==> src/rtl/des_key_sched_seq.sv <==
// Sequential DES key schedule: one subkey per handshake, K1..K16 (encrypt) or K16..K1 (decrypt).
// The 28-bit C/D halves are rotated in place; a single PC2 network drives round_key.

module des_pc1 (
  input  logic [63:0] key_i,
  output logic [27:0] c_o,
  output logic [27:0] d_o
);
  // Standard DES numbering: bit 1 is key_i[63]
  localparam int PC1_T [56] = '{
    57, 49, 41, 33, 25, 17,  9,  1, 58, 50, 42, 34, 26, 18,
    10,  2, 59, 51, 43, 35, 27, 19, 11,  3, 60, 52, 44, 36,
    63, 55, 47, 39, 31, 23, 15,  7, 62, 54, 46, 38, 30, 22,
    14,  6, 61, 53, 45, 37, 29, 21, 13,  5, 28, 20, 12,  4
  };

  logic unused_parity_s;
  assign unused_parity_s = ^{key_i[56], key_i[48], key_i[40], key_i[32],
                             key_i[24], key_i[16], key_i[8],  key_i[0]};

  for (genvar g = 0; g < 28; g++) begin : g_pc1
    assign c_o[27-g] = key_i[64-PC1_T[g]];
    assign d_o[27-g] = key_i[64-PC1_T[g+28]];
  end
endmodule

module des_pc2 (
  input  logic [55:0] cd_i,
  output logic [47:0] key_o
);
  localparam int PC2_T [48] = '{
    14, 17, 11, 24,  1,  5,  3, 28, 15,  6, 21, 10,
    23, 19, 12,  4, 26,  8, 16,  7, 27, 20, 13,  2,
    41, 52, 31, 37, 47, 55, 30, 40, 51, 45, 33, 48,
    44, 49, 39, 56, 34, 53, 46, 42, 50, 36, 29, 32
  };

  logic unused_dropped_s;
  assign unused_dropped_s = ^{cd_i[47], cd_i[38], cd_i[34], cd_i[31],
                              cd_i[21], cd_i[18], cd_i[13], cd_i[2]};

  for (genvar g = 0; g < 48; g++) begin : g_pc2
    assign key_o[47-g] = cd_i[56-PC2_T[g]];
  end
endmodule

module des_key_sched_seq (
  input  logic        clk,
  input  logic        rst_n,
  input  logic        start,
  input  logic [63:0] key_in,
  input  logic        decrypt,
  input  logic        abort,
  input  logic        key_ready,
  output logic        key_valid,
  output logic [47:0] round_key,
  output logic [3:0]  round_cnt,
  output logic        busy,
  output logic        done
);
  typedef enum logic [1:0] {
    ST_IDLE  = 2'd0,
    ST_ISSUE = 2'd1,
    ST_FIN   = 2'd2
  } state_e;

  state_e      state_q, state_d;
  logic [27:0] c_q, c_d;
  logic [27:0] dh_q, dh_d;
  logic [3:0]  cnt_q, cnt_d;
  logic        dec_q, dec_d;
  logic        valid_q, valid_d;
  logic        done_q, done_d;

  logic [27:0] pc1_c_s, pc1_d_s;
  logic [3:0]  cnt_nxt_s;
  logic        rot_two_s;
  logic        hs_s;

  function automatic logic [27:0] rot28(input logic [27:0] x, input logic right, input logic two);
    logic [27:0] r;
    if (right) begin
      r = two ? {x[1:0], x[27:2]} : {x[0], x[27:1]};
    end else begin
      r = two ? {x[25:0], x[27:26]} : {x[26:0], x[27]};
    end
    return r;
  endfunction

  des_pc1 u_pc1 (.key_i(key_in), .c_o(pc1_c_s), .d_o(pc1_d_s));
  des_pc2 u_pc2 (.cd_i({c_q, dh_q}), .key_o(round_key));

  assign hs_s      = valid_q & key_ready;
  assign cnt_nxt_s = cnt_q + 4'd1;
  // Steps 1, 8 and 15 of the issue sequence rotate by one; all others by two
  assign rot_two_s = !((cnt_nxt_s == 4'd1) || (cnt_nxt_s == 4'd8) || (cnt_nxt_s == 4'd15));

  // Next-state logic: abort overrides everything, including a same-cycle handshake
  always_comb begin
    state_d = state_q;
    c_d     = c_q;
    dh_d    = dh_q;
    cnt_d   = cnt_q;
    dec_d   = dec_q;
    valid_d = valid_q;
    done_d  = 1'b0;
    if (abort) begin
      state_d = ST_IDLE;
      cnt_d   = 4'd0;
      valid_d = 1'b0;
    end else begin
      case (state_q)
        ST_IDLE: begin
          if (start) begin
            state_d = ST_ISSUE;
            c_d     = decrypt ? pc1_c_s : rot28(pc1_c_s, 1'b0, 1'b0);
            dh_d    = decrypt ? pc1_d_s : rot28(pc1_d_s, 1'b0, 1'b0);
            cnt_d   = 4'd0;
            dec_d   = decrypt;
            valid_d = 1'b1;
          end else begin
            state_d = ST_IDLE;
          end
        end
        ST_ISSUE: begin
          if (hs_s && (cnt_q == 4'd15)) begin
            state_d = ST_FIN;
            valid_d = 1'b0;
            done_d  = 1'b1;
          end else if (hs_s) begin
            cnt_d = cnt_nxt_s;
            c_d   = rot28(c_q, dec_q, rot_two_s);
            dh_d  = rot28(dh_q, dec_q, rot_two_s);
          end else begin
            state_d = ST_ISSUE;
          end
        end
        ST_FIN: begin
          state_d = ST_IDLE;
        end
        default: begin
          state_d = ST_IDLE;
          cnt_d   = 4'd0;
          valid_d = 1'b0;
        end
      endcase
    end
  end

  // State and datapath registers
  always_ff @(posedge clk or negedge rst_n) begin
    if (!rst_n) begin
      state_q <= ST_IDLE;
      c_q     <= 28'd0;
      dh_q    <= 28'd0;
      cnt_q   <= 4'd0;
      dec_q   <= 1'b0;
      valid_q <= 1'b0;
      done_q  <= 1'b0;
    end else begin
      state_q <= state_d;
      c_q     <= c_d;
      dh_q    <= dh_d;
      cnt_q   <= cnt_d;
      dec_q   <= dec_d;
      valid_q <= valid_d;
      done_q  <= done_d;
    end
  end

  assign key_valid = valid_q;
  assign round_cnt = cnt_q;
  assign busy      = (state_q != ST_IDLE);
  assign done      = done_q;
endmodule

==> config.mk <==
export PLATFORM = ihp-sg13g2
export DESIGN_NAME = des_key_sched_seq
export DESIGN_NICKNAME = d
export VERILOG_FILES = /design/src/rtl/des_key_sched_seq.sv
export SDC_FILE = /design/constraint.sdc
export NUM_CORES = 1
export LEC_CHECK = 0
export ABC_AREA = 1
export BUFFER_PORTS_ARGS = -buffer_cell sg13g2_buf_2
export CORE_UTILIZATION = 42
export CTS_BUF_LIST = sg13g2_buf_4 sg13g2_buf_8
export DETAILED_ROUTE_END_ITERATION = 8
export PLACE_DENSITY = 0.69
export SYNTH_ARGS = -nofsm -noshare
export SYNTH_HDL_FRONTEND = slang
export SYNTH_SLANG_ARGS = --single-unit
==> constraint.sdc <==
create_clock -name clk -period 2.75 [get_ports clk]
set_clock_uncertainty 0.2 [all_clocks]
set_input_delay 0.55 -clock clk [delete_from_list [all_inputs] [get_ports clk]]
set_output_delay 0.55 -clock clk [all_outputs]
set_load 0.02 [all_outputs]
==> metrics.cfg, run 1 <==
[status]
status=finished with violations
violations=max-fanout violations

[clocking]
clock_path_buffers=2
cts_tree=done
root_buffer=buf_8
clock_sinks=65
clkTransAtPathRegs_ns=0.03
cts_setup_buffers=0
numCtsBuffers=17
holdBufCountCts=0
insertion_delay_ns=0.23
cts_resized=0
htreeDepth=4

[logic_synthesis]
synth.area.top_cells=dfrbpq_1, nand3_1, a21oi_1
synthCells=732
synth_warnings=1
synth_area_leader_cell=dfrbpq_1
seq_area_frac_synth_pct=32.4
syn_area_sq_um=9830
ys.flop_type=dfrbpq_1
synth_cell_types=20
syn_nets=802
avgSynthCellArea_sq_um=13.4
ys_seq_elements=65
synth_top_cell_area_share_pct=32.4

[timing]
setup_viol=0
period_share_pct=70.5
final_max_slew_viol_count=0
clock.fmax_ghz=0.516
period_minus_slack_ns=1.94
slew_headroom_pct=88.8
whs_ns=0.116
rsz0062_at_grt=false
drv_fanout=1
hold_viol=0
tightest_slew_ns=0.281
setup_tns_ns=0
worst_slack_ns=0.812

[power]
power_density_nw_per_um2=338
swShare_pct=31.9
p_leak_nw=811
p_sw_mw=1.17
fin_total_pwr_mw=3.67
vdd_drop_max_mv=3.33
clockPowerShare_pct=20.9
seqPwrFrac_pct=48.0
pwr-share-comb_pct=31.1
p_int_mw=2.50

[critical_path]
r2r_start=round_cnt[0]$_DFFE_PN0P_
reg2reg_to=dh_q[9]$_DFFE_PN0P_
crit_path_start=round_cnt[0]$_DFFE_PN0P_
start_kind=flop
path_max_fanout=8
crit_top_cell=nand3_1
criticalPathCategory=reg2reg
worstRegToRegCells=9
end_kind=flop
crit_slowest_cell=dfrbpq_1
crit_chain=nand3_1 -> nand3_1 -> buf_1 -> buf_1 -> buf_1 -> nand3_1 -> nand3_1 -> nand3_1 -> a21oi_1
required_ns=2.65
reg2reg_slack_ns=0.81
slowest_delay_ns=0.23
critical-path-top-delay-family=simple AND/OR/NAND/NOR gates
cp.buffers_inverters=3
cp.arrival_ns=1.84

[die]
die_w_um=188
die_h_um=188
core_area_sq_um=23100
die_area_sq_um=35300
io_pins=125
start_util_pct=42.6
tap-cell-count=0
row_count=40

[layout]
final_cell_area_sq_um=10900
layout.cells.non_filler=864
utilization_pct=47.0
nets=921
area_growth_pct=10.4
drive_gt1_share_pct=20.8
layout.area.seq_sq_um=3180
nFillCells=1449
multi_input_area_sq_um=5380
num_antenna_cells=0

[worst_hold_path]
hold_class=reg2reg
min_path_cells=2
min_to=key_valid$_DFFE_PN0P_
hp-start=key_valid$_DFFE_PN0P_

[place]
place_inst=832
port_buffers=116
routabilityCongestion=0.508
dpl_cell_area_sq_um=10400
dp_hpwl_um=17800
dp_slack_ns=0.702

[run]
maxCapViolCount=0

[grt]
grt_max_degree=17
grt_overflow_total=0
grt_usage_pct=8.45
grt_pass1_vias=5558
grt_antenna_before_repair=0
grt_pass1_wl_um=35400

[route]
wl_um=22100
route.detailed.drc=0
postRouteAntennaNets=0
vias=5318
first_pass_iters=4
viasPerCell=6.16
dr.first_iter.drc_count=245
avgRoutedWirePerCell_um=25.5

## worst max-delay path by stage
stage | slack, ns | to | cells after the start
global route | 0.64 | dh_q[9]$_DFFE_PN0P_ | 9
CTS | 0.82 | dh_q[22]$_DFFE_PN0P_ | 10
detailed placement | 0.70 | dh_q[13]$_DFFE_PN0P_ | 10
global placement | 0.71 | dh_q[13]$_DFFE_PN0P_ | 10
finish | 0.81 | dh_q[9]$_DFFE_PN0P_ | 9
floorplan | 1.12 | c_q[27]$_DFFE_PN0P_ | 6
## cells in the mapped netlist, types with 5 or more instances
cell and n:
inv_1 10, nand2_2 42, buf_1 71, dfrbpq_1 65, o21ai_1 6, buf_2 21
mux2_1 56, buf_8 8, buf_4 6, a21oi_1 116, nand2_1 27, nand3_1 228
buf_16 5, nor2_1 63
## layout make-up
cell class	count	share of cell area, %
multi-input combinational	545	49.6
sequential	65	29.3
timing repair buffer	211	16.1
clock buffer	17	3.70
clock inverter	15	0.752
inverter	11	0.568
## power by group through the flow
stage	Combinational (mW)	Sequential (mW)	Clock, mW
2_1_floorplan	0.924	1.71	0
4_1_cts	1.15	1.76	0.779
6_report	1.14	1.76	0.766
3_5_place_dp	1.14	1.77	0
3_3_place_gp	1.13	1.77	0
5_1_grt	1.28	1.79	0.831
## sequential cells by signal, indices dropped and copies added, names as in the netlist
register / cells
dh_q: 28
dec_q: 1
c_q: 28
key_valid: 1
state_q: 2
round_cnt: 4
done: 1
## layer usage
| layer | routed length, um | vias up | GRT usage [%] |
|---|---|---|---|
| Metal1 | - | 2823 | - |
| Metal5 | 6 | - | 0 |
| Metal4 | 675 | 2 | 0.276 |
| Metal2 | 11700 | 2361 | 21.1 |
| Metal3 | 9660 | 132 | 13.3 |
## cell usage in the layout, fill, tap and decap left out
cell / n
nand2_1: 27
nand3_1: 228
inv_2: 1
buf_2: 118
nand3b_1: 1
buf_1: 93
dfrbpq_1: 65
nor2_2: 2
buf_8: 17
nand2b_1: 2
mux2_1: 56
nand2_2: 42
a21oi_1: 116
nor2_1: 63
o21ai_1: 6
and2_1: 1
inv_1: 25
or4_1: 1
## cells by family (layout without fill, tap and decap cells)
logic type,Yosys count,after routing,share of synthesized area (%)
buffers and inverters,122,254,12.9
muxes,56,56,10.3
and+or+nand+nor,367,367,33.1
AOI/OAI and AO/OA,122,122,11.3
DFF,65,65,32.4
## tightest hold or removal path, stage by stage, from the launching register on
cell and delay [ns]:
dfrbpq_1 0.18, inv_1 0.04, o21ai_1 0.06
Power figures use the tool's default switching activity.
==> run 2, diff against run 1 <==
Settings changed: PLACE_DENSITY 0.69 to 0.72.
Clock period 2.75 ns to 1.7 ns, I/O delays scaled along.
==> metrics.cfg, run 2 (same netlist as run 1, synthesis figures left out) <==
[die]
core_area_sq_um=23100  ; unchanged
start_util_pct=42.6  ; unchanged
die_h_um=188  ; unchanged
tap-cell-count=0  ; unchanged
die_area_sq_um=35300  ; unchanged
die_w_um=188  ; unchanged
row_count=40  ; unchanged
io_pins=125  ; unchanged

[clocking]
root_buffer=buf_8
numCtsBuffers=17  ; unchanged
clock_sinks=65  ; unchanged
cts_tree=done
cts_setup_buffers=0  ; unchanged
clock_path_buffers=2  ; unchanged
htreeDepth=4  ; unchanged
holdBufCountCts=0  ; unchanged
clkTransAtPathRegs_ns=0.03  ; about the same
insertion_delay_ns=0.23  ; about the same

[route]
first_pass_iters=4  ; unchanged
vias=5442  ; +2.3%
wl_um=23200  ; +5.1%
viasPerCell=6.21  ; +0.81%
avgRoutedWirePerCell_um=26.4  ; +3.5%
dr.first_iter.drc_count=296  ; +21%
route.detailed.drc=0  ; unchanged
postRouteAntennaNets=0  ; unchanged

[critical_path]
end_kind=flop
reg2reg_slack_ns=0.12  ; -0.69 ns
crit_chain=nand3_1 -> buf_1 -> nor2_2 -> o21ai_1 -> nand2_2 -> buf_4 -> buf_4 -> buf_2 -> a21oi_1 -> a21oi_1
cp.buffers_inverters=4  ; +1
criticalPathCategory=reg2reg
critical-path-top-delay-family=buffers and inverters
crit_slowest_cell=dfrbpq_1
cp.arrival_ns=1.48  ; -0.36 ns
slowest_delay_ns=0.23  ; about the same
required_ns=1.60  ; -1.05 ns
path_max_fanout=8  ; unchanged
start_kind=flop

[timing]
period_share_pct=92.7  ; +22 points
slew_headroom_pct=89.3  ; +0.55 points
period_minus_slack_ns=1.58  ; -0.361 ns
setup_viol=0  ; unchanged
rsz0062_at_grt=false
clock.fmax_ghz=0.634  ; +23%
tightest_slew_ns=0.267  ; -0.0139 ns
drv_fanout=1  ; unchanged
hold_viol=0  ; unchanged
worst_slack_ns=0.123  ; -0.689 ns
final_max_slew_viol_count=0  ; unchanged

[grt]
grt_max_degree=17  ; unchanged
grt_usage_pct=8.81  ; +0.36 points
grt_pass1_vias=5579  ; +0.38%
grt_antenna_before_repair=0  ; unchanged
grt_overflow_total=0  ; unchanged
grt_pass1_wl_um=36600  ; +3.5%

[place]
port_buffers=116  ; unchanged
routabilityCongestion=0.506  ; -0.41%
dp_slack_ns=-0.0135  ; -0.715 ns
dp_hpwl_um=18700  ; +5.4%
dpl_cell_area_sq_um=10700  ; +2.7%
place_inst=845  ; +1.6%

[layout]
layout_commonest_cell=nand3_1
drive_gt1_share_pct=25.0  ; +4.1 points
mostFrequentLayoutCells=nand3_1, buf_2, a21oi_1, buf_1, dfrbpq_1
nets=934  ; +1.4%
final_cell_area_sq_um=11200  ; +2.8%
nFillCells=1427  ; -1.5%
area_growth_pct=13.5
layout.cells.non_filler=877  ; +1.5%
num_antenna_cells=0  ; unchanged

[status]
status=finished with violations
violations=max-fanout violations

[power]
vdd_drop_max_mv=6.30  ; +89%
p_leak_nw=799  ; -1.4%
power_density_nw_per_um2=539  ; +60%

[worst_hold_path]
hold_class=reg2reg

[run]
maxCapViolCount=0  ; unchanged

[run 2: cell types whose count changed in the layout (fill, tap and decap cells not counted)]
cell      delta
buf_1       -25
buf_2       +26
buf_4        +4
buf_8        +8
dfrbpq_1     -1
dfrbpq_2     +1
[run 2: path summary, 6_finish.rpt]
| path | start | endpoint | cells past startpoint |
|---|---|---|---|
| min in group asynchronous | rst_n | c_q[26]$_DFFE_PN0P_ | 2 |
| setup reg to reg | round_cnt[0]$_DFFE_PN0P_ | c_q[23]$_DFFE_PN0P_ | 10 |
| max in group asynchronous | rst_n | dh_q[13]$_DFFE_PN0P_ | 3 |
| setup / recovery | round_cnt[0]$_DFFE_PN0P_ | c_q[23]$_DFFE_PN0P_ | 10 |
| hold reg to reg | key_valid$_DFFE_PN0P_ | key_valid$_DFFE_PN0P_ | 2 |
| hold / removal | key_valid$_DFFE_PN0P_ | key_valid$_DFFE_PN0P_ | 2 |
[run 2: through the flow]
step                      total power, mW  utilization (%)  TNS (ns)  hold slack [ns]
final                                6.01             48.3         0            0.117
after global routing                 6.37             48.3         0            0.138
after CTS                            6.05             48.3         0            0.122
after detailed placement             4.79             46.2   -0.0484            0.108
after global placement               4.75             46.1         0            0.106
after floorplan                      4.26                -         0           0.0914
[run 2: power breakdown]
| part | internal (mW) | total (mW) | switching [mW] |
|---|---|---|---|
| clock | 0.753 | 1.24 | 0.491 |
| sequential | 2.56 | 2.85 | 0.294 |
| combinational | 0.785 | 1.92 | 1.13 |
[run 2: area by class of cell]
class | instances | area [sq um] | share of cell area [%]
flip-flops and latches | 65 | 3190 | 28.6
clock inverters | 15 | 81.6 | 0.732
clock buffers | 17 | 401 | 3.59
multi-input cells | 545 | 5380 | 48.2
inverters | 11 | 61.7 | 0.553
repair buffers | 224 | 2050 | 18.3
[run 2: worst min-delay path: stages, from the launching register on]
cell and delay [ns]:
dfrbpq_1 0.18, inv_1 0.04, o21ai_1 0.06
[run 2: routing by layer]
layer / part of all wire [%] / track usage (%) / up-vias / routed length (um)
Metal1: - / - / 2852 / -
Metal2: 53 / 22.5 / 2437 / 12300
Metal3: 43 / 13.6 / 149 / 10000
Metal4: 3.9 / 0.251 / 4 / 894
Metal5: 0.022 / 0 / - / 5
[run 2: repair_timing]
item,CTS,global route
hold endpoints to repair,0,0
gates resized for setup,0,8
setup endpoints to repair,0,22
==> run 3, diff against run 2 <==
Settings changed: ABC_AREA 1 to 0.
Clock period 1.7 ns to 1.3 ns, I/O delays scaled along.
==> metrics.cfg, run 3 <==
[status]
status=finished with violations
violations=max-fanout violations, negative setup slack

[grt]
grt_usage_pct=9.39  ; +0.58 points
grt_pass1_vias=5708  ; +2.3%
grt_antenna_before_repair=0  ; unchanged
grt_overflow_total=0  ; unchanged
grt_max_degree=17  ; unchanged
grt_pass1_wl_um=39700  ; +8.3%

[timing]
final_max_slew_viol_count=0  ; unchanged
worst_slack_ns=-0.258  ; -0.381 ns
period_minus_slack_ns=1.56  ; -0.0189 ns
tightest_slew_ns=0.265  ; -0.00287 ns
drv_fanout=1  ; unchanged
setup_tns_ns=-12.13  ; -12.13 ns
hold_viol=0  ; unchanged
rsz0062_at_grt=true
clock.fmax_ghz=0.642  ; +1.2%
period_share_pct=120  ; +27 points
setup_viol=60  ; +60
slew_headroom_pct=89.4  ; +0.11 points

[logic_synthesis]
post-synth-top-count-cell=nand2_1
synth_cell_types=31  ; +55%
seq_area_frac_synth_pct=31.0  ; -1.4 points
synth_warnings=1  ; unchanged
syn_nets=719  ; -10%
avgSynthCellArea_sq_um=15.8  ; +18%
synthCells=649  ; -11%
syn_area_sq_um=10300  ; +4.5%
ys.flop_type=dfrbpq_1
synthTopCellsByCount=nand2_1, buf_1, dfrbpq_1
synth.area.top_cells=dfrbpq_1, mux4_1, nand2_1
synth_top_cell_area_share_pct=31.0  ; -1.4 points
ys_seq_elements=65  ; unchanged
synth_area_leader_cell=dfrbpq_1

[place]
dpl_cell_area_sq_um=12200  ; +14%
port_buffers=116  ; unchanged
routabilityCongestion=0.536  ; +5.8%
dp_slack_ns=-0.233  ; -0.219 ns
dp_hpwl_um=20200  ; +7.9%

[layout]
layout.area.seq_sq_um=3190  ; +0.23%
area_growth_pct=29.7
mostFrequentLayoutCells=buf_2, buf_1, nand2_1, dfrbpq_1, a22oi_1
layout_commonest_cell=buf_2
num_antenna_cells=0  ; unchanged
nFillCells=1304  ; -8.6%
final_cell_area_sq_um=13300  ; +19%
nets=917  ; -1.8%
utilization_pct=55.1  ; +6.8 points
multi_input_area_sq_um=6230  ; +16%
drive_gt1_share_pct=32.9  ; +7.9 points

[die]
die_h_um=191  ; +1.8%
io_pins=125  ; unchanged
core_area_sq_um=24200  ; +4.8%
die_w_um=191  ; +1.8%
start_util_pct=42.5  ; -0.10 points
row_count=41  ; +2.5%
tap-cell-count=0  ; unchanged
die_area_sq_um=36600  ; +3.7%

[route]
routed-wl-metal3_um=11200  ; +12%
route.detailed.drc=0  ; unchanged
dr.first_iter.drc_count=443  ; +50%
avgRoutedWirePerCell_um=30.3  ; +14%
viasPerCell=6.72  ; +8.2%
vias=5775  ; +6.1%
wl_um=26000  ; +12%
route.metal4.wl_um=1500  ; +68%
postRouteAntennaNets=0  ; unchanged
metal2Wirelength_um=13300  ; +8.3%
first_pass_iters=7  ; +3

[critical_path]
start_kind=flop
r2r_start=round_cnt[0]$_DFFE_PN0P_
reg2reg_slack_ns=-0.26  ; -0.38 ns
cp.arrival_ns=1.47  ; about the same
end_kind=flop
criticalPathCategory=reg2reg
required_ns=1.21  ; -0.39 ns
reg2reg_to=dh_q[1]$_DFFE_PN0P_
slowest_delay_ns=0.23  ; about the same
crit_slowest_cell=mux4_1
path_max_fanout=8  ; unchanged
crit_chain=and3_1 -> a221oi_1 -> buf_2 -> buf_8 -> buf_16 -> mux4_1 -> nand2_2 -> nand2_1
critical-path-top-delay-family=buffers and inverters
worstRegToRegCells=8  ; -2
cp.buffers_inverters=3  ; -1

[clocking]
insertion_delay_ns=0.24  ; about the same
cts_tree=done
numCtsBuffers=17  ; unchanged
htreeDepth=4  ; unchanged
clkTransAtPathRegs_ns=0.03  ; about the same
clock_path_buffers=2  ; unchanged
root_buffer=buf_8
clock_sinks=65  ; unchanged
holdBufCountCts=0  ; unchanged

[worst_hold_path]
min_path_cells=3  ; +1
hp-start=abort
min_to=key_valid$_DFFE_PN0P_
hold_class=in2reg

[power]
swShare_pct=27.6  ; -4.3 points
fin_total_pwr_mw=7.25  ; +21%
p_leak_nw=788  ; -1.4%
p_int_mw=5.25  ; +28%
p_sw_mw=2.00  ; +4.3%
vdd_drop_max_mv=21.5  ; +240%
seqPwrFrac_pct=48.8  ; +1.4 points
clockPowerShare_pct=22.5  ; +1.8 points
power_density_nw_per_um2=544  ; +0.94%
pwr-share-comb_pct=28.6  ; -3.3 points

[run]
maxCapViolCount=0  ; unchanged

==> run 3: per-layer routing <==
| metal | share of wire (%) | up-vias | GRT usage [%] |
|---|---|---|---|
| Metal4 | 5.8 | 5 | 0.244 |
| Metal1 | - | 2830 | - |
| Metal3 | 43 | 272 | 14.4 |
| Metal5 | 0.12 | - | 0 |
| Metal2 | 51 | 2668 | 23.9 |
==> run 3: power by group through the flow <==
| stage | clock (mW) | sequential (mW) | combinational (mW) |
|---|---|---|---|
| after floorplan | 0 | 3.36 | 1.45 |
| after global placement | 0 | 3.54 | 1.94 |
| after detailed placement | 0 | 3.56 | 1.98 |
| after CTS | 1.66 | 3.54 | 2.03 |
| after global routing | 1.75 | 3.60 | 2.23 |
| final | 1.63 | 3.54 | 2.08 |
==> run 3: kinds of logic (layout without fill, tap and decap cells) <==
group / count (synthesis) / count (layout) / share of synthesized area, %
DFF: 65 / 65 / 31.0
muxes: 95 / 95 / 26.1
and+or+nand+nor: 213 / 213 / 17.1
AOI/OAI and AO/OA: 144 / 144 / 14.7
buffers and inverters: 132 / 343 / 11.2
==> run 3: layout make-up <==
cell class | count | share of cell area (%)
clock buffers | 17 | 3.01
clock inverters | 15 | 0.613
inverters | 19 | 0.776
multi-input cells | 452 | 46.7
flip-flops and latches | 65 | 24.0
repair buffers | 292 | 24.9
==> run 3: stage by stage <==
step                hold WS (ns)  instances
CTS                       0.0490        859
detailed placement         0.145        808
global placement           0.137        808
floorplan                  0.106        649
finish                    0.0563        860
global route              0.0240        860
==> run 3: timing repair <==
action / 4_1_cts / 5_1_grt
setup buffers: 21 / 4
pin swaps: 33 / 15
endpoints found under the setup margin: 60 / 64
resized for setup: 54 / 43
==> run 3: worst max-delay path by stage <==
stage,from,end,slack [ns],cells past startpoint
2_1_floorplan,round_cnt[1]$_DFFE_PN0P_,dh_q[26]$_DFFE_PN0P_,-0.16,8
3_3_place_gp,round_cnt[1]$_DFFE_PN0P_,c_q[15]$_DFFE_PN0P_,-0.19,8
3_5_place_dp,round_cnt[1]$_DFFE_PN0P_,c_q[8]$_DFFE_PN0P_,-0.23,8
4_1_cts,round_cnt[0]$_DFFE_PN0P_,dh_q[19]$_DFFE_PN0P_,-0.21,8
5_1_grt,round_cnt[2]$_DFFE_PN0P_,dh_q[1]$_DFFE_PN0P_,-0.33,8
6_report,round_cnt[0]$_DFFE_PN0P_,dh_q[1]$_DFFE_PN0P_,-0.26,8
==> run 3: tightest hold or removal path: stages <==
cell and delay, ns:
buf_2 0.06, buf_1 0.10, a21oi_1 0.04
